<file path="src/rtl/adder_pkg.sv">
// Shared configuration for the segmented pipelined adder.
// Holds the default operand/segment widths and the segment-count derivation
// used to size the pipeline.
package adder_pkg;

    localparam int unsigned ADDER_WIDTH = 64;
    localparam int unsigned ADDER_SEG   = 32;

    // Number of SEG-bit segments (and therefore pipeline stages) in a WIDTH-bit word.
    function automatic int unsigned adder_nseg(input int unsigned width, input int unsigned seg);
        return width / seg;
    endfunction

endpackage

</file>
<file path="src/rtl/adder_seg_stage.sv">
// One registered SEG-bit slice of the segmented adder.
// Ports:
//   CLK, RST   clock, synchronous active-high reset
//   ce         clock enable; 0 holds s/co
//   a, b       segment operands (b already inverted for subtract)
//   ci         carry into this segment
//   s, co      registered segment sum and carry out
module adder_seg_stage #(
    parameter int unsigned SEG = 32
) (
    input  logic           CLK,
    input  logic           RST,
    input  logic           ce,
    input  logic [SEG-1:0] a,
    input  logic [SEG-1:0] b,
    input  logic           ci,
    output logic [SEG-1:0] s,
    output logic           co
);

    localparam int unsigned SW = SEG + 1;

    logic [SEG:0] total_c;

    assign total_c = SW'(a) + SW'(b) + SW'(ci);

    always_ff @(posedge CLK) begin
        if (RST) begin
            s  <= '0;
            co <= 1'b0;
        end else if (ce) begin
            s  <= total_c[SEG-1:0];
            co <= total_c[SEG];
        end
    end

endmodule

</file>
<file path="src/rtl/adder_segmented_pipe.sv">
// Pipelined add/subtract unit that splits a WIDTH-bit operation into
// NSEG = WIDTH/SEG registered segment additions, one per stage, with the
// carry rippling stage to stage. Upper operand segments are skewed forward
// and finished lower result segments are deskewed so a whole result exits
// together NSEG enabled cycles after it was accepted.
// Ports:
//   CLK, RST        clock, synchronous active-high reset (wins over ce)
//   ce              clock enable; 0 freezes every register including valids
//   in_valid        operands valid this cycle
//   a, b, cin, sub  operands, carry-in, 0 = a+b+cin, 1 = a-b-cin
//   out_valid       result valid
//   sum, cout, ovf  result, carry out of the MSB, signed overflow
module adder_segmented_pipe
    import adder_pkg::*;
#(
    parameter int unsigned WIDTH = ADDER_WIDTH,
    parameter int unsigned SEG   = ADDER_SEG
) (
    input  logic             CLK,
    input  logic             RST,
    input  logic             ce,
    input  logic             in_valid,
    input  logic [WIDTH-1:0] a,
    input  logic [WIDTH-1:0] b,
    input  logic             cin,
    input  logic             sub,
    output logic             out_valid,
    output logic [WIDTH-1:0] sum,
    output logic             cout,
    output logic             ovf
);

    localparam int unsigned NSEG = adder_nseg(WIDTH, SEG);

    // Subtract as a + ~b + ~cin.
    logic [WIDTH-1:0] b_eff;
    logic             c_eff;

    assign b_eff = b ^ {WIDTH{sub}};
    assign c_eff = cin ^ sub;

    // Valid bit travels alongside its data.
    logic [NSEG-1:0] vld_q;

    always_ff @(posedge CLK) begin
        if (RST) begin
            vld_q <= '0;
        end else if (ce) begin
            vld_q[0] <= in_valid;
            for (int i = 1; i < int'(NSEG); i++) begin
                vld_q[i] <= vld_q[i-1];
            end
        end
    end

    assign out_valid = vld_q[NSEG-1];

    for (genvar k = 0; k < NSEG; k++) begin : g_stg
        logic [SEG-1:0]       a_in;
        logic [SEG-1:0]       b_in;
        logic                 c_in;
        logic [SEG-1:0]       s_q;
        logic                 c_q;
        // Result segments 0..k of the operation that just left this stage.
        logic [(k+1)*SEG-1:0] res;

        if (k == 0) begin : g_head
            assign a_in = a[SEG-1:0];
            assign b_in = b_eff[SEG-1:0];
            assign c_in = c_eff;
            assign res  = s_q;
        end else begin : g_body
            assign a_in = g_stg[k-1].g_fwd.a_up[SEG-1:0];
            assign b_in = g_stg[k-1].g_fwd.b_up[SEG-1:0];
            assign c_in = g_stg[k-1].c_q;
            assign res  = {s_q, g_stg[k-1].g_fwd.lo_q};
        end

        adder_seg_stage #(
            .SEG (SEG)
        ) u_stage (
            .CLK (CLK),
            .RST (RST),
            .ce  (ce),
            .a   (a_in),
            .b   (b_in),
            .ci  (c_in),
            .s   (s_q),
            .co  (c_q)
        );

        // Skew of still-unused operand segments and deskew of finished results.
        if (k < NSEG - 1) begin : g_fwd
            localparam int unsigned UW = (NSEG - 1 - k) * SEG;

            logic [UW-1:0]        a_up;
            logic [UW-1:0]        b_up;
            logic [UW-1:0]        a_nx;
            logic [UW-1:0]        b_nx;
            logic [(k+1)*SEG-1:0] lo_q;

            if (k == 0) begin : g_src_in
                assign a_nx = a[WIDTH-1:SEG];
                assign b_nx = b_eff[WIDTH-1:SEG];
            end else begin : g_src_prev
                assign a_nx = g_stg[k-1].g_fwd.a_up[UW+SEG-1:SEG];
                assign b_nx = g_stg[k-1].g_fwd.b_up[UW+SEG-1:SEG];
            end

            always_ff @(posedge CLK) begin
                if (RST) begin
                    a_up <= '0;
                    b_up <= '0;
                    lo_q <= '0;
                end else if (ce) begin
                    a_up <= a_nx;
                    b_up <= b_nx;
                    lo_q <= res;
                end
            end
        end
    end

    assign sum  = g_stg[NSEG-1].res;
    assign cout = g_stg[NSEG-1].c_q;

    // Overflow is resolved alongside the top segment so it exits with sum.
    logic top_a_sign;
    logic top_b_sign;
    logic top_s_sign;
    logic ovf_q;

    assign top_a_sign = g_stg[NSEG-1].a_in[SEG-1];
    assign top_b_sign = g_stg[NSEG-1].b_in[SEG-1];
    assign top_s_sign = 1'(SEG'(g_stg[NSEG-1].a_in + g_stg[NSEG-1].b_in
                                + SEG'(g_stg[NSEG-1].c_in)) >> (SEG - 1));

    always_ff @(posedge CLK) begin
        if (RST) begin
            ovf_q <= 1'b0;
        end else if (ce) begin
            ovf_q <= (top_a_sign == top_b_sign) && (top_s_sign != top_a_sign);
        end
    end

    assign ovf = ovf_q;

endmodule

</file>
<file path="config.mk">
export PLATFORM = ihp-sg13g2
export DESIGN_NAME = adder_segmented_pipe
export DESIGN_NICKNAME = d
export VERILOG_FILES = /design/src/rtl/adder_pkg.sv /design/src/rtl/adder_seg_stage.sv /design/src/rtl/adder_segmented_pipe.sv
export SDC_FILE = /design/constraint.sdc
export NUM_CORES = 1
export LEC_CHECK = 0
export BUFFER_PORTS_ARGS = -buffer_cell sg13g2_buf_2
export CORE_MARGIN = 22
export CORE_UTILIZATION = 45
export DETAILED_ROUTE_END_ITERATION = 10
export HOLD_SLACK_MARGIN = 0.02
export PLACE_DENSITY = 0.66
export SYNTH_ARGS = -nofsm -noshare
export SYNTH_HDL_FRONTEND = slang
export SYNTH_SLANG_ARGS = --single-unit
</file>
<file path="constraint.sdc">
create_clock -name CLK -period 3.8 [get_ports CLK]
set_input_delay 0.19 -clock CLK [delete_from_list [all_inputs] [get_ports CLK]]
set_output_delay 0.19 -clock CLK [all_outputs]
set_load 0.01 [all_outputs]
</file>
# [Word-level counts from Yosys, hierarchy flattened]
# Index checks and enable logic that the tools add are counted.
[classes] n_reduce_logical=1 n_eq_ne=2 mux=0 n_bitwise=2 mul=0 div=0 magnitude_cmp=0 shift=0 n_addsub=6
[op_table] op="32-bit by 32-bit adder with 33-bit output" count=2
[op_table] op="33-bit by 1-bit adder with 33-bit output" count=2
[op_table] op="64-bit XOR" count=1
[op_table] op="32-bit by 1-bit adder with 32-bit output" count=1
[op_table] op="32-bit adder" count=1
[op_table] op="1-bit equality test" count=1
[op_table] op="1-bit logical AND" count=1
[op_table] op="1-bit != test" count=1
[op_table] op="1-bit XOR" count=1
[word_totals] memories=0 elab_cells=20 ram_bits=0 out_inout_bits=67 inputBits=134 latch_bits=0 reg_bits=165 rom_bits=0

# [Longest topological paths before layout]
# Gate-level depths: netlist of the first run.
[depth] depth_word=4 depth_mapped=19 mapped_depth_nobuf=16

# [Hierarchy]
# Synthesis of the first run repeated with hierarchy kept, for this count alone.
[hier_totals] cells_unflattened=1496 area_unflattened_um2=20920.9
[modules_own_cells] mod="adder_seg_stage" n_inst=2 seq_area_each_um2=1616.6 cells_each=439 area_per_inst_um2=5582.6
[modules_own_cells] mod="adder_segmented_pipe" n_inst=1 seq_area_each_um2=4849.9 cells_each=618 area_per_inst_um2=9755.7

# [Least setup slack after synthesis of the first run]
# No wires, ideal clock.
[synth_timing] path_kind="register to register" from="reg g_stg[0].g_fwd.b_up[10]" to="reg ovf_q (netlist: ovf)" path_buffers=1 setup_time_ns=0.124 path_stages_with_launch=18 slack_ns=1.452 required_time_ns=3.676 arrival_ns=2.224 synth_period_minus_slack_ns=2.348 path_cell_list="dfrbpq_1 > buf_4 > xnor2_1 > nor3_2 > nand3_1 > or2_1 > o21ai_1 > or2_1 > a221oi_1 > o21ai_1 > nand3_1 > a221oi_1 > o21ai_1 > a21oi_2 > a21oi_1 > o21ai_1 > mux2_1 > a21oi_1"
[synth_between] elab_chain_cells=4
[synth_lines] element="start, declared" line="adder_segmented_pipe.sv:97" source="logic [UW-1:0] b_up;"
[synth_lines] element="start signal, assigned" line="adder_segmented_pipe.sv:117" source="b_up <= b_nx;"
[synth_lines] element="32-bit adder" line="adder_segmented_pipe.sv:135" source="assign top_s_sign = 1'(SEG'(g_stg[NSEG-1].a_in + g_stg[NSEG-1].b_in"
[synth_lines] element="32-bit by 1-bit adder with 32-bit output" line="adder_segmented_pipe.sv:136" source="+ SEG'(g_stg[NSEG-1].c_in)) >> (SEG - 1));"
[synth_lines] element="1-bit != test" line="adder_segmented_pipe.sv:142" source="ovf_q <= (top_a_sign == top_b_sign) && (top_s_sign != top_a_sign);"
[synth_lines] element="1-bit logical AND" line="adder_segmented_pipe.sv:142"
[synth_lines] element="end signal, assigned" line="adder_segmented_pipe.sv:142"
[synth_lines] element="end, declared" line="adder_segmented_pipe.sv:131" source="logic ovf_q;"
# Every way passes these cells.
# A chain may end at the register's enable or synchronous reset.

# [Worst setup path in the final report of the first run]
[layout_timing] from="reg g_stg[0].u_stage.co" to="reg ovf_q (netlist: ovf)"
[layout_between] elab_chain_cells=3
[layout_lines] element="start, declared" line="adder_seg_stage.sv:18" source="output logic co"
[layout_lines] element="start signal, assigned" line="adder_seg_stage.sv:33" source="co <= total_c[SEG];"
[layout_lines] element="32-bit by 1-bit adder with 32-bit output" line="adder_segmented_pipe.sv:136"
[layout_lines] element="1-bit != test" line="adder_segmented_pipe.sv:142"
[layout_lines] element="1-bit logical AND" line="adder_segmented_pipe.sv:142"
# Every way passes these cells.

==> results of run 1 <==
-- worst reg2reg max path, delay by kind of cell (launching register included) --
| kind | cells | stage delay (ns) |
|---|---|---|
| AOI/OAI and AO/OA | 12 | 1.88 |
| DFF | 1 | 0.25 |
| and+or+nand+nor | 3 | 0.40 |
| muxes | 1 | 0.21 |
-- state kept, by name (all words and copies together) (netlist names) --
register / count
g_stg.u_stage.co: 2
g_stg.u_stage.s: 64
ovf: 1
g_stg.g_fwd.b_up: 32
g_stg.g_fwd.a_up: 32
g_stg.g_fwd.lo_q: 32
vld_q: 2
-- layout make-up --
type                       count  area share
multi-input combinational   1223       0.451
inverter                      46     0.00958
timing repair buffer         355       0.126
tie                          165      0.0458
sequential                   165       0.309
clock buffer                  49      0.0575
clock inverter                 5     0.00104
-- placed cells by master, fill, tap and decap left out, types with 26 or more instances in the layout --
master         instances
or2_1                 30
nor3_1                59
nand3_1               32
a21oi_1              186
xnor2_1              113
buf_2                200
xor2_1                71
nand2_1              213
nor2b_1               47
dlygate4sd3_1         40
dfrbpq_1             165
a21o_1                26
inv_1                 51
buf_8                 33
buf_1                115
a22oi_1               33
o21ai_1              106
tiehi                165
nor2_1               208
-- per-stage QoR --
stage	util	instance area [um2]	worst slack [ns]	instances
3_5_place_dp	0.514	24000	0.832	1914
4_1_cts	0.560	26100	0.888	2006
2_1_floorplan	-	22300	1.45	1723
6_report	0.561	26100	0.928	2008
3_3_place_gp	0.514	24000	0.944	1914
5_1_grt	0.561	26100	0.574	2008
-- worst paths after layout --
kind              cells after the start                endpoint
setup / recovery                     16                     ovf
hold / removal                        3  g_stg[0].g_fwd.a_up[0]
setup reg to reg                     16                     ovf
hold reg to reg                       2  g_stg[0].u_stage.s[30]
-- layer usage --
metal | vias up | part of all wire | GRT usage
Metal1 | 6029 | - | -
Metal4 | 2 | 0.021 | 0
Metal2 | 4972 | 0.53 | 0.219
Metal3 | 160 | 0.45 | 0.145
Metal5 | - | 0.00024 | 0
-- kinds of logic after synthesis --
kind of cell,Yosys count
AND/OR/NAND/NOR,664
other,1
flip-flops,165
buffers and inverters,170
XOR/XNOR,184
multiplexers,3
AO/OA/AOI/OAI,372
-- repair_timing --
action                                  CTS  global route
hold endpoints to repair                 38             2
gates resized for setup                   0             0
endpoints found under the setup margin    0             0
hold buffers                             38             2
-- power by group --
group / total (W) / internal (W) / switching (W)
registers: 0.00258 / 0.00251 / 0.0000652
clock network: 0.00184 / 0.00125 / 0.000588
logic: 0.000772 / 0.000341 / 0.000431
==> results_tabular.tex, run 1 <==
\begin{tabular}{lr}
\hline
Metric & Value \\
\hline
\multicolumn{2}{l}{\textbf{Timing}} \\
\quad Final worst path period share & 0.756 \\
\quad Max Clock Skew & 0.0183 ns \\
\quad Slew @ Worst Pin & 0.333 ns \\
\quad Final slew viol count & 0 \\
\quad Timing-limited maximum frequency & 0.348 GHz \\
\quad RSZ-0062 raised after global routing & no \\
\quad Final hold violation count & 0 \\
\quad Setup violators final & 0 \\
\quad Worst hold-check slack & 0.0326 ns \\
\quad Slew Limit Headroom & 0.867 \\
\quad Min cycle time layout & 2.87 ns \\
\quad Total negative setup slack & 0 ns \\
\quad Number of max-fanout violations in the final report & 1 \\
\multicolumn{2}{l}{\textbf{Setup path}} \\
\quad Worst path max stage delay & 0.25 ns \\
\quad Top Family by Delay on Critical Path & compound AO/OA/AOI/OAI gates \\
\quad Launch point of the critical path & g\_stg[0].u\_stage.co \\
\quad Signal arrival time at the worst endpoint & 3.12 ns \\
\quad Max FO, Critical Path & 3 \\
\quad Most common cell type on the critical path & o21ai\_1 \\
\quad Worst reg-to-reg setup slack & 0.93 ns \\
\quad Required arrival time at the worst endpoint & 4.05 ns \\
\quad Buffers and inverters on the worst path & 0 \\
\quad Nature of the critical path endpoint & flop \\
\quad Chain of cells forming the critical path & o21ai\_1 -> and3\_1 -> o21ai\_1 -> a21oi\_1 -> o21ai\_1 -> or2\_1 -> a221oi\_1 -> o21ai\_1 -> nand3\_1 -> a221oi\_1 -> o21ai\_1 -> a21oi\_2 -> a21oi\_1 -> o21ai\_1 -> mux2\_1 -> a21oi\_1 \\
\quad Crit Path Category & reg -> reg \\
\quad Slowest library cell on the worst path & dfrbpq\_1 \\
\quad Crit path launch type & flop \\
\quad Crit Reg-Reg Startpoint & g\_stg[0].u\_stage.co \\
\multicolumn{2}{l}{\textbf{Outcome}} \\
\quad Failing checks & max-fanout violations \\
\quad Run status & complete, but fails checks \\
\multicolumn{2}{l}{\textbf{Power}} \\
\quad Leak pwr & 1400 nW \\
\quad Final Total Pwr & 0.00519 W \\
\quad Maximum vdd drop & 3.96 mV \\
\quad Power density normalized to cell area & 199 nW/um2 \\
\multicolumn{2}{l}{\textbf{Clock network}} \\
\quad Setup bufs post-CTS & 0 \\
\quad Clock latency reported for the late side of the worst-skew pair & 0.38 ns \\
\quad Clock tree from TritonCTS & built \\
\quad Maximum clock path buffer count & 3 \\
\quad Number of buffers created by CTS & 49 \\
\quad Sinks on Clock Net & 165 \\
\quad CTS Root Cell & buf\_8 \\
\quad Maximum level of the CTS H-tree & 5 \\
\quad Worst-path clk slew & 0.03 ns \\
\multicolumn{2}{l}{\textbf{Logic synthesis}} \\
\quad Xor and xnor fraction of the mapped netlist area & 0.126 \\
\quad Most common cell in the netlist & nand2\_1 \\
\quad Compound-Gate Fraction of Synth Area & 0.172 \\
\quad Warnings, synthesis & 1 \\
\quad Number of register bits inferred by synthesis & 165 \\
\quad Post-synth top area cell & dfrbpq\_1 \\
\quad Most frequent cells after synthesis & nand2\_1, nor2\_1, a21oi\_1 \\
\quad Seq/Total Area, Yosys & 0.383 \\
\quad Cell variety after synth & 34 \\
\quad Mapped cell area & 21100 um2 \\
\quad Post-Syn Instances & 1559 \\
\quad Mux contribution to synthesized area & 0.00258 \\
\quad Top cells by area, synth & dfrbpq\_1, a21oi\_1, xnor2\_1 \\
\quad Synth top area share & 0.383 \\
\quad Main combinational cell family by area after synthesis & simple AND/OR/NAND/NOR gates \\
\quad Primary FF master, synth & dfrbpq\_1 \\
\quad Simple-gate area share of the yosys netlist & 0.256 \\
\quad Post-synthesis area per instance & 13.5 um2 \\
\multicolumn{2}{l}{\textbf{Final layout}} \\
\quad Antenna Cells & 0 \\
\quad Area of the multi-input gates & 11800 um2 \\
\quad Nets & 2139 \\
\quad Area overhead of the layout relative to synthesis & 23.8\% \\
\quad Area used by sequential logic in the layout & 8080 um2 \\
\quad Fraction of final layout cells sized beyond drive strength 1 & 0.129 \\
\quad Fill cell total of the finished layout & 2696 \\
\multicolumn{2}{l}{\textbf{GRT}} \\
\quad Global-route usage over all layers & 0.0892 \\
\quad Pin count of the biggest net entering global routing & 17 \\
\quad Gr ovfl total & 0 \\
\quad First-pass GRT wire length & 73000 um \\
\quad Vias in the first global route & 11500 \\
\quad Antenna violations before repair & 0 \\
\multicolumn{2}{l}{\textbf{Hold path}} \\
\quad Hold Path Class & in -> reg \\
\quad Hold path start & a[32] \\
\multicolumn{2}{l}{\textbf{Place}} \\
\quad IO Port Bufs & 200 \\
\quad Routability cong. & 0.548 \\
\quad Dpl hpwl & 37200 um \\
\multicolumn{2}{l}{\textbf{Floorplanning}} \\
\quad Cell Rows & 57 \\
\quad Effective utilization at floorplan & 0.453 \\
\quad Vert. Die Dim & 261 um \\
\quad Taps Inserted & 0 \\
\quad Horizontal extent of the die & 261 um \\
\quad Area of the core region & 46600 um2 \\
\quad Number of top-level pins & 201 \\
\quad Die area & 67900 um2 \\
\multicolumn{2}{l}{\textbf{Drt}} \\
\quad Total iterations of the first detailed-routing run & 5 \\
\quad Metal2 wire length & 24400 um \\
\quad Detailed-route vias per instance & 5.56 \\
\quad ANT nets after route & 0 \\
\quad Count of routing violations after the opening detailed-route iteration & 525 \\
\quad Routed wl Metal4 & 952 um \\
\quad Average wire per standard cell & 23.0 um \\
\quad DR DRC count & 0 \\
\quad Via count & 11200 \\
\quad Routed length on Metal3 & 20700 um \\
\quad Total Wirelength & 46100 um \\
\multicolumn{2}{l}{\textbf{Run}} \\
\quad Number of violations of the max-capacitance limit & 0 \\
\hline
\end{tabular}
No activity file was read; power rests on OpenSTA's default activity.
==> inputs of run 2 (changes only) <==
==> constraint.sdc (replaced) <==
create_clock -name CLK -period 2.7 [get_ports CLK]
set_input_delay 0.135 -clock CLK [delete_from_list [all_inputs] [get_ports CLK]]
set_output_delay 0.135 -clock CLK [all_outputs]
set_load 0.01 [all_outputs]
==> run 2 against run 1 <==
Clock skew grew 0.014 ns; via count grew 2.2%; largest power group unchanged; non-clock buffer count grew 59; utilization grew 1.5 points; critical endpoint unchanged; sequential share of layout area shrank 0.81 points; cell count grew 2.9%; die area is the same; the flow still finishes with violations (max-fanout violations); routed wire length grew 1.3%; power grew 42%; final area grew 2.7%.
==> results_tabular.tex, run 2 (synthesized netlist as in run 1, its figures left out) <==
\begin{tabular}{lr}
\hline
Metric & Value \\
\hline
\multicolumn{2}{l}{\textbf{Floorplanning}} \\
\quad Taps Inserted & 0 (unchanged) \\
\quad Effective utilization at floorplan & 0.453 (unchanged) \\
\quad Die area & 67900 um2 (unchanged) \\
\quad Cell Rows & 57 (unchanged) \\
\quad Vert. Die Dim & 261 um (unchanged) \\
\quad Horizontal extent of the die & 261 um (unchanged) \\
\quad Number of top-level pins & 201 (unchanged) \\
\quad Area of the core region & 46600 um2 (unchanged) \\
\multicolumn{2}{l}{\textbf{Timing}} \\
\quad Timing-limited maximum frequency & 0.397 GHz (+14\%) \\
\quad Min cycle time layout & 2.52 ns (-0.353 ns) \\
\quad Slew Limit Headroom & 0.886 (+0.0186) \\
\quad Setup violators final & 0 (unchanged) \\
\quad Number of max-fanout violations in the final report & 1 (unchanged) \\
\quad RSZ-0062 raised after global routing & yes \\
\quad Worst hold-check slack & 0.0498 ns (+0.0171 ns) \\
\quad Final hold violation count & 0 (unchanged) \\
\quad Slew @ Worst Pin & 0.286 ns (-0.0467 ns) \\
\quad Max Clock Skew & 0.0326 ns (+0.0143 ns) \\
\quad Final worst path period share & 0.933 (+0.177) \\
\quad Final slew viol count & 0 (unchanged) \\
\multicolumn{2}{l}{\textbf{Power}} \\
\quad Int Pwr & 0.00581 W (+42\%) \\
\quad Final Total Pwr & 0.00736 W (+42\%) \\
\quad Sw frac & 0.210 (+0.00124) \\
\quad Combinational cell fraction of total power & 0.154 (+0.005) \\
\quad Leak pwr & 1370 nW (-2.2\%) \\
\quad Part of the total power dissipated in sequential elements & 0.492 (-0.005) \\
\quad Power density normalized to cell area & 274 nW/um2 (+38\%) \\
\quad Portion of total power attributed to the clock network & 0.354 (about the same) \\
\quad Net switching power & 0.00155 W (+43\%) \\
\quad Maximum vdd drop & 4.95 mV (+25\%) \\
\multicolumn{2}{l}{\textbf{GRT}} \\
\quad First-pass GRT wire length & 74900 um (+2.6\%) \\
\quad Pin count of the biggest net entering global routing & 17 (unchanged) \\
\quad Vias in the first global route & 12000 (+4.3\%) \\
\quad Global-route usage over all layers & 0.0910 (+0.00177) \\
\quad Gr ovfl total & 0 (unchanged) \\
\quad Antenna violations before repair & 0 (unchanged) \\
\multicolumn{2}{l}{\textbf{Drt}} \\
\quad Count of routing violations after the opening detailed-route iteration & 508 (-3.2\%) \\
\quad DR DRC count & 0 (unchanged) \\
\quad ANT nets after route & 0 (unchanged) \\
\quad Total iterations of the first detailed-routing run & 5 (unchanged) \\
\quad Total Wirelength & 46700 um (+1.3\%) \\
\quad Highest Signal Layer & Metal4 \\
\quad Via count & 11400 (+2.2\%) \\
\quad Average wire per standard cell & 22.6 um (-1.6\%) \\
\quad Routed wl Metal4 & 958 um (+0.63\%) \\
\quad Routed length on Metal3 & 20700 um (-0.20\%) \\
\quad Metal2 wire length & 25100 um (+2.7\%) \\
\quad Detailed-route vias per instance & 5.52 (-0.73\%) \\
\multicolumn{2}{l}{\textbf{Place}} \\
\quad Dpl hpwl & 36800 um (-0.95\%) \\
\quad Routability cong. & 0.539 (-1.5\%) \\
\quad Area after DPL & 24200 um2 (+1.0\%) \\
\quad IO Port Bufs & 200 (unchanged) \\
\multicolumn{2}{l}{\textbf{Final layout}} \\
\quad Area overhead of the layout relative to synthesis & 27.2\% \\
\quad Top library cells by usage in the layout, fill and taps aside & nand2\_1, nor2\_1, buf\_2, a21oi\_1 \\
\quad Post-route cell area & 26900 um2 (+2.7\%) \\
\quad Area used by sequential logic in the layout & 8080 um2 (unchanged) \\
\quad Area of the multi-input gates & 11800 um2 (about the same) \\
\quad Number of flip-flops under the largest register name & 64 (unchanged) \\
\quad Fraction of final layout cells sized beyond drive strength 1 & 0.130 (+0.000658) \\
\quad Fill cell total of the finished layout & 2670 (-0.96\%) \\
\quad Antenna Cells & 0 (unchanged) \\
\quad Register with the most flip-flops & g\_stg.u\_stage.s \\
\quad Commonest non-fill, non-tap cell in the layout & nand2\_1 \\
\quad Nets & 2198 (+2.8\%) \\
\multicolumn{2}{l}{\textbf{Outcome}} \\
\quad Failing checks & max-fanout violations \\
\quad Run status & complete, but fails checks \\
\multicolumn{2}{l}{\textbf{Clock network}} \\
\quad CTS Root Cell & buf\_8 \\
\quad Sinks on Clock Net & 165 (unchanged) \\
\quad Clock latency reported for the late side of the worst-skew pair & 0.39 ns (about the same) \\
\quad Maximum level of the CTS H-tree & 5 (unchanged) \\
\quad Worst-path clk slew & 0.03 ns (about the same) \\
\quad Maximum clock path buffer count & 3 (unchanged) \\
\quad Number of buffers created by CTS & 49 (unchanged) \\
\quad Clock tree from TritonCTS & built \\
\multicolumn{2}{l}{\textbf{Setup path}} \\
\quad Max FO, Critical Path & 4 (+1) \\
\quad Crit path launch type & flop \\
\quad Signal arrival time at the worst endpoint & 2.78 ns (-0.34 ns) \\
\quad Required arrival time at the worst endpoint & 2.96 ns (-1.09 ns) \\
\quad Crit Path Category & reg -> reg \\
\quad Nature of the critical path endpoint & flop \\
\multicolumn{2}{l}{\textbf{Hold path}} \\
\quad Hold Path Class & in -> reg \\
\multicolumn{2}{l}{\textbf{Run}} \\
\quad Number of violations of the max-capacitance limit & 0 (unchanged) \\
\hline
\end{tabular}
[run 2: what timing repair did]
item                                    CTS  global route
hold buffers                             62             4
setup buffers                             0             4
endpoints found under the setup margin    0             4
resized for setup                         0             2
endpoints found under the hold margin    61             4
[run 2: area by class of cell]
| class | count | share of cell area |
|---|---|---|
| clock inverters | 5 | 0.00101 |
| tie cells | 165 | 0.0446 |
| clock buffers | 49 | 0.0560 |
| inverters | 46 | 0.00932 |
| multi-input cells | 1223 | 0.439 |
| flip-flops and latches | 165 | 0.301 |
| repair buffers | 414 | 0.149 |
[run 2: final timing paths]
check	startpoint	endpoint	slack [ns]	cells past startpoint
max	g_stg[0].g_fwd.a_up[11]	ovf	0.18	17
min	b[48]	g_stg[0].g_fwd.b_up[16]	0.05	4
max reg2reg	g_stg[0].g_fwd.a_up[11]	ovf	0.18	17
min reg2reg	g_stg[1].u_stage.s[19]	g_stg[1].u_stage.s[19]	0.28	2
[run 2: worst max-delay path, stage by stage (launching register included)]
cell	delay [ns]
dfrbpq_1	0.20
xnor2_1	0.15
nor3_2	0.14
nand3_1	0.14
or2_1	0.14
o21ai_1	0.12
or2_2	0.15
a221oi_1	0.12
o21ai_1	0.16
nand3_1	0.12
a221oi_1	0.21
o21ai_1	0.13
a21oi_2	0.11
a21oi_1	0.06
o21ai_1	0.10
buf_2	0.11
mux2_1	0.17
a21oi_1	0.07
[run 2: through the flow]
step	cells	worst slack, ns	TNS (ns)	utilization
global placement	1943	0.116	0	0.519
global route	2067	-0.0601	-0.0904	0.576
CTS	2059	0.0244	0	0.574
finish	2067	0.181	0	0.576
detailed placement	1943	0.0684	0	0.519
floorplan	1723	0.352	0	-
[run 2: power groups by stage]
stage / combinational [W] / clock, W / sequential (W)
final: 0.00113 / 0.00261 / 0.00363
after global routing: 0.00127 / 0.00277 / 0.00364
after CTS: 0.00113 / 0.00264 / 0.00363
after detailed placement: 0.00107 / 0 / 0.00365
after global placement: 0.00105 / 0 / 0.00365
after floorplan: 0.000748 / 0 / 0.00363
[run 2: per-layer routing]
metal   vias to the layer above  global-route usage
Metal5                        -                   0
Metal3                      179               0.146
Metal1                     6144                   -
Metal4                        0            0.000383
Metal2                     5084               0.226
==> inputs of run 3 (changes only) <==
--- a/config.mk
+++ b/config.mk
@@ -7,10 +7,10 @@
 export LEC_CHECK = 0
 export BUFFER_PORTS_ARGS = -buffer_cell sg13g2_buf_2
 export CORE_MARGIN = 22
-export CORE_UTILIZATION = 45
+export CORE_UTILIZATION = 59
 export DETAILED_ROUTE_END_ITERATION = 10
 export HOLD_SLACK_MARGIN = 0.02
-export PLACE_DENSITY = 0.66
+export PLACE_DENSITY = 0.83
 export SYNTH_ARGS = -nofsm -noshare
 export SYNTH_HDL_FRONTEND = slang
 export SYNTH_SLANG_ARGS = --single-unit
==> run 3 against run 2 <==
The run still ends with max-fanout violations unresolved; setup slack got worse by 0.098 ns; sequential share of layout area grew 0.23 points; clock skew fell by 0.017 ns; non-clock buffer count fell by 17; register-to-register slack got worse by 0.098 ns; critical path depth shrank 1; fmax decreased by 3.8%; clock-buffer cell count is the same; hold slack got worse by 0.012 ns; critical path type unchanged; largest power group unchanged.
==> results_tabular.tex, run 3 (synthesized netlist as in run 1, its figures left out) <==
\begin{tabular}{lr}
\hline
Metric & Value \\
\hline
\multicolumn{2}{l}{\textbf{Final layout}} \\
\quad Antenna Cells & 0 (unchanged) \\
\quad Non-Filler Instances & 2050 (-0.82\%) \\
\quad Register with the most flip-flops & g\_stg.u\_stage.s \\
\quad Top library cells by usage in the layout, fill and taps aside & nand2\_1, nor2\_1, buf\_2, a21oi\_1, tiehi \\
\quad Fill cell total of the finished layout & 1541 (-42\%) \\
\quad Commonest non-fill, non-tap cell in the layout & nand2\_1 \\
\quad Nets & 2181 (-0.77\%) \\
\quad Area overhead of the layout relative to synthesis & 26.3\% \\
\quad Number of flip-flops under the largest register name & 64 (unchanged) \\
\quad Fraction of final layout cells sized beyond drive strength 1 & 0.133 (+0.00303) \\
\quad Post-route cell area & 26700 um2 (-0.68\%) \\
\multicolumn{2}{l}{\textbf{Timing}} \\
\quad Slew Limit Headroom & 0.875 (-0.0107) \\
\quad Final worst path period share & 0.969 (+0.0364) \\
\quad Final slew viol count & 0 (unchanged) \\
\quad Setup violators final & 0 (unchanged) \\
\quad RSZ-0062 raised after global routing & yes \\
\quad Slew @ Worst Pin & 0.313 ns (+0.0268 ns) \\
\quad Max Clock Skew & 0.0157 ns (-0.0170 ns) \\
\quad Final hold violation count & 0 (unchanged) \\
\quad Total negative setup slack & 0 ns (unchanged) \\
\quad Number of max-fanout violations in the final report & 1 (unchanged) \\
\quad Timing-limited maximum frequency & 0.382 GHz (-3.8\%) \\
\quad Min cycle time layout & 2.62 ns (+0.0983 ns) \\
\multicolumn{2}{l}{\textbf{Outcome}} \\
\quad Failing checks & max-fanout violations \\
\quad Run status & complete, but fails checks \\
\multicolumn{2}{l}{\textbf{Power}} \\
\quad Sw frac & 0.210 (-0.000512) \\
\quad Net switching power & 0.00154 W (-0.51\%) \\
\quad Power density normalized to cell area & 275 nW/um2 (+0.42\%) \\
\quad Portion of total power attributed to the clock network & 0.351 (-0.003) \\
\quad Maximum vdd drop & 9.15 mV (+85\%) \\
\quad Final Total Pwr & 0.00734 W (-0.26\%) \\
\quad Part of the total power dissipated in sequential elements & 0.495 (+0.003) \\
\quad Combinational cell fraction of total power & 0.155 (about the same) \\
\quad Int Pwr & 0.00580 W (-0.19\%) \\
\quad Leak pwr & 702 nW (-49\%) \\
\multicolumn{2}{l}{\textbf{GRT}} \\
\quad Antenna violations before repair & 0 (unchanged) \\
\quad Gr ovfl total & 0 (unchanged) \\
\quad Vias in the first global route & 11500 (-4.0\%) \\
\quad Global-route usage over all layers & 0.113 (+0.0218) \\
\quad First-pass GRT wire length & 73600 um (-1.7\%) \\
\quad Pin count of the biggest net entering global routing & 17 (unchanged) \\
\multicolumn{2}{l}{\textbf{Drt}} \\
\quad Routed length on Metal3 & 19800 um (-4.2\%) \\
\quad Average wire per standard cell & 23.0 um (+1.8\%) \\
\quad Via count & 11700 (+2.6\%) \\
\quad Total iterations of the first detailed-routing run & 7 (+2) \\
\quad Detailed-route vias per instance & 5.71 (+3.5\%) \\
\quad Count of routing violations after the opening detailed-route iteration & 671 (+32\%) \\
\quad DR DRC count & 0 (unchanged) \\
\quad Total Wirelength & 47100 um (+0.94\%) \\
\quad Highest Signal Layer & Metal5 \\
\quad ANT nets after route & 0 (unchanged) \\
\quad Metal2 wire length & 25200 um (+0.44\%) \\
\quad Routed wl Metal4 & 2140 um (+120\%) \\
\multicolumn{2}{l}{\textbf{Place}} \\
\quad \# placed instances & 1924 (-0.98\%) \\
\quad IO Port Bufs & 200 (unchanged) \\
\quad Area after DPL & 24100 um2 (-0.63\%) \\
\quad Dpl hpwl & 35800 um (-2.8\%) \\
\quad Routability cong. & 0.562 (+4.2\%) \\
\multicolumn{2}{l}{\textbf{Setup path}} \\
\quad Crit Path Category & reg -> reg \\
\quad Most common cell type on the critical path & o21ai\_1 \\
\quad Required arrival time at the worst endpoint & 2.95 ns (about the same) \\
\quad Max FO, Critical Path & 4 (unchanged) \\
\quad Crit path launch type & flop \\
\quad Worst path max stage delay & 0.24 ns (+0.03 ns) \\
\quad Nature of the critical path endpoint & flop \\
\quad Chain of cells forming the critical path & xnor2\_1 -> nor3\_2 -> nand3\_1 -> or2\_1 -> o21ai\_1 -> or2\_2 -> a221oi\_1 -> o21ai\_1 -> nand3\_1 -> a221oi\_1 -> o21ai\_1 -> a21oi\_2 -> a21oi\_2 -> o21ai\_1 -> mux2\_1 -> a21oi\_1 \\
\quad Signal arrival time at the worst endpoint & 2.87 ns (+0.09 ns) \\
\quad Slowest library cell on the worst path & a221oi\_1 \\
\multicolumn{2}{l}{\textbf{Hold path}} \\
\quad Hold Path Class & in -> reg \\
\multicolumn{2}{l}{\textbf{Floorplanning}} \\
\quad Effective utilization at floorplan & 0.603 (+0.150) \\
\quad Vert. Die Dim & 233 um (-11\%) \\
\quad Number of top-level pins & 201 (unchanged) \\
\quad Taps Inserted & 0 (unchanged) \\
\quad Area of the core region & 35000 um2 (-25\%) \\
\quad Horizontal extent of the die & 233 um (-11\%) \\
\quad Cell Rows & 49 (-14\%) \\
\quad Die area & 54400 um2 (-20\%) \\
\multicolumn{2}{l}{\textbf{Clock network}} \\
\quad Clock tree from TritonCTS & built \\
\quad Clock latency reported for the late side of the worst-skew pair & 0.37 ns (-0.02 ns) \\
\quad Maximum clock path buffer count & 3 (unchanged) \\
\quad Worst-path clk slew & 0.03 ns (about the same) \\
\quad CTS Root Cell & buf\_8 \\
\quad Maximum level of the CTS H-tree & 5 (unchanged) \\
\quad Sinks on Clock Net & 165 (unchanged) \\
\quad Number of buffers created by CTS & 49 (unchanged) \\
\multicolumn{2}{l}{\textbf{Run}} \\
\quad Number of violations of the max-capacitance limit & 0 (unchanged) \\
\hline
\end{tabular}
==> run 3: changes by cell type in the layout (fill, tap and decap cells not counted), moves of 2 or more <==
cell / change
a21oi_1: -2
buf_1: -8
a21oi_2: +2
buf_4: -2
dfrbpq_2: +4
dfrbpq_1: -4
dlygate4sd3_1: -7
==> run 3: final cells by class <==
type                            instances  area (um2)  area share
Multi-Input combinational cell       1223       11800       0.442
Sequential cell                       165        8090       0.303
Timing Repair Buffer                  397        3800       0.143
Clock buffer                           49        1500      0.0564
Tie cell                              165        1200      0.0449
Inverter                               46         250     0.00939
Clock inverter                          5        27.2     0.00102
==> run 3: metal layers <==
metal / global-route usage / vias up
Metal1: - / 6130
Metal2: 0.297 / 5233
Metal3: 0.167 / 340
Metal4: 0.00218 / 2
Metal5: 0 / -
==> run 3: repair_timing <==
action                     CTS  global route
hold buffers                59             0
resized for setup            1             7
hold endpoints to repair    56             0
pin swaps                    1            18
setup buffers                0            13
setup endpoints to repair    2             4
==> run 3: final timing paths <==
kind / startpoint / endpoint / slack, ns / depth (start not counted)
worst min register to register: g_stg[0].u_stage.s[31] / g_stg[0].g_fwd.lo_q[31] / 0.29 / 2
worst min-delay path: b[38] / g_stg[0].g_fwd.b_up[6] / 0.04 / 4
worst max-delay path: g_stg[0].g_fwd.b_up[9] / ovf / 0.08 / 16
worst max register to register: g_stg[0].g_fwd.b_up[9] / ovf / 0.08 / 16
==> run 3: metrics by stage <==
stage / hold WS [ns] / setup slack [ns] / utilization
4_1_cts: 0.0216 / 0.0197 / 0.758
2_1_floorplan: 0.245 / 0.352 / -
3_5_place_dp: 0.284 / 0.0241 / 0.687
6_report: 0.0374 / 0.0827 / 0.761
3_3_place_gp: 0.281 / 0.103 / 0.687
5_1_grt: 0.0288 / -0.113 / 0.761
==> run 3: worst max-delay path, delay by kind of cell (launching register included) <==
family	cells	cell delay, ns
XOR/XNOR	1	0.14
flip-flops	1	0.19
multiplexers	1	0.20
AND/OR/NAND/NOR	5	0.70
AO/OA/AOI/OAI	9	1.26
==> run 3: power by group through the flow <==
stage / clock (W) / sequential [W] / combinational (W)
floorplan: 0 / 0.00363 / 0.000748
global route: 0.00270 / 0.00365 / 0.00126
finish: 0.00257 / 0.00363 / 0.00114
CTS: 0.00259 / 0.00363 / 0.00112
global placement: 0 / 0.00365 / 0.00102
detailed placement: 0 / 0.00366 / 0.00105
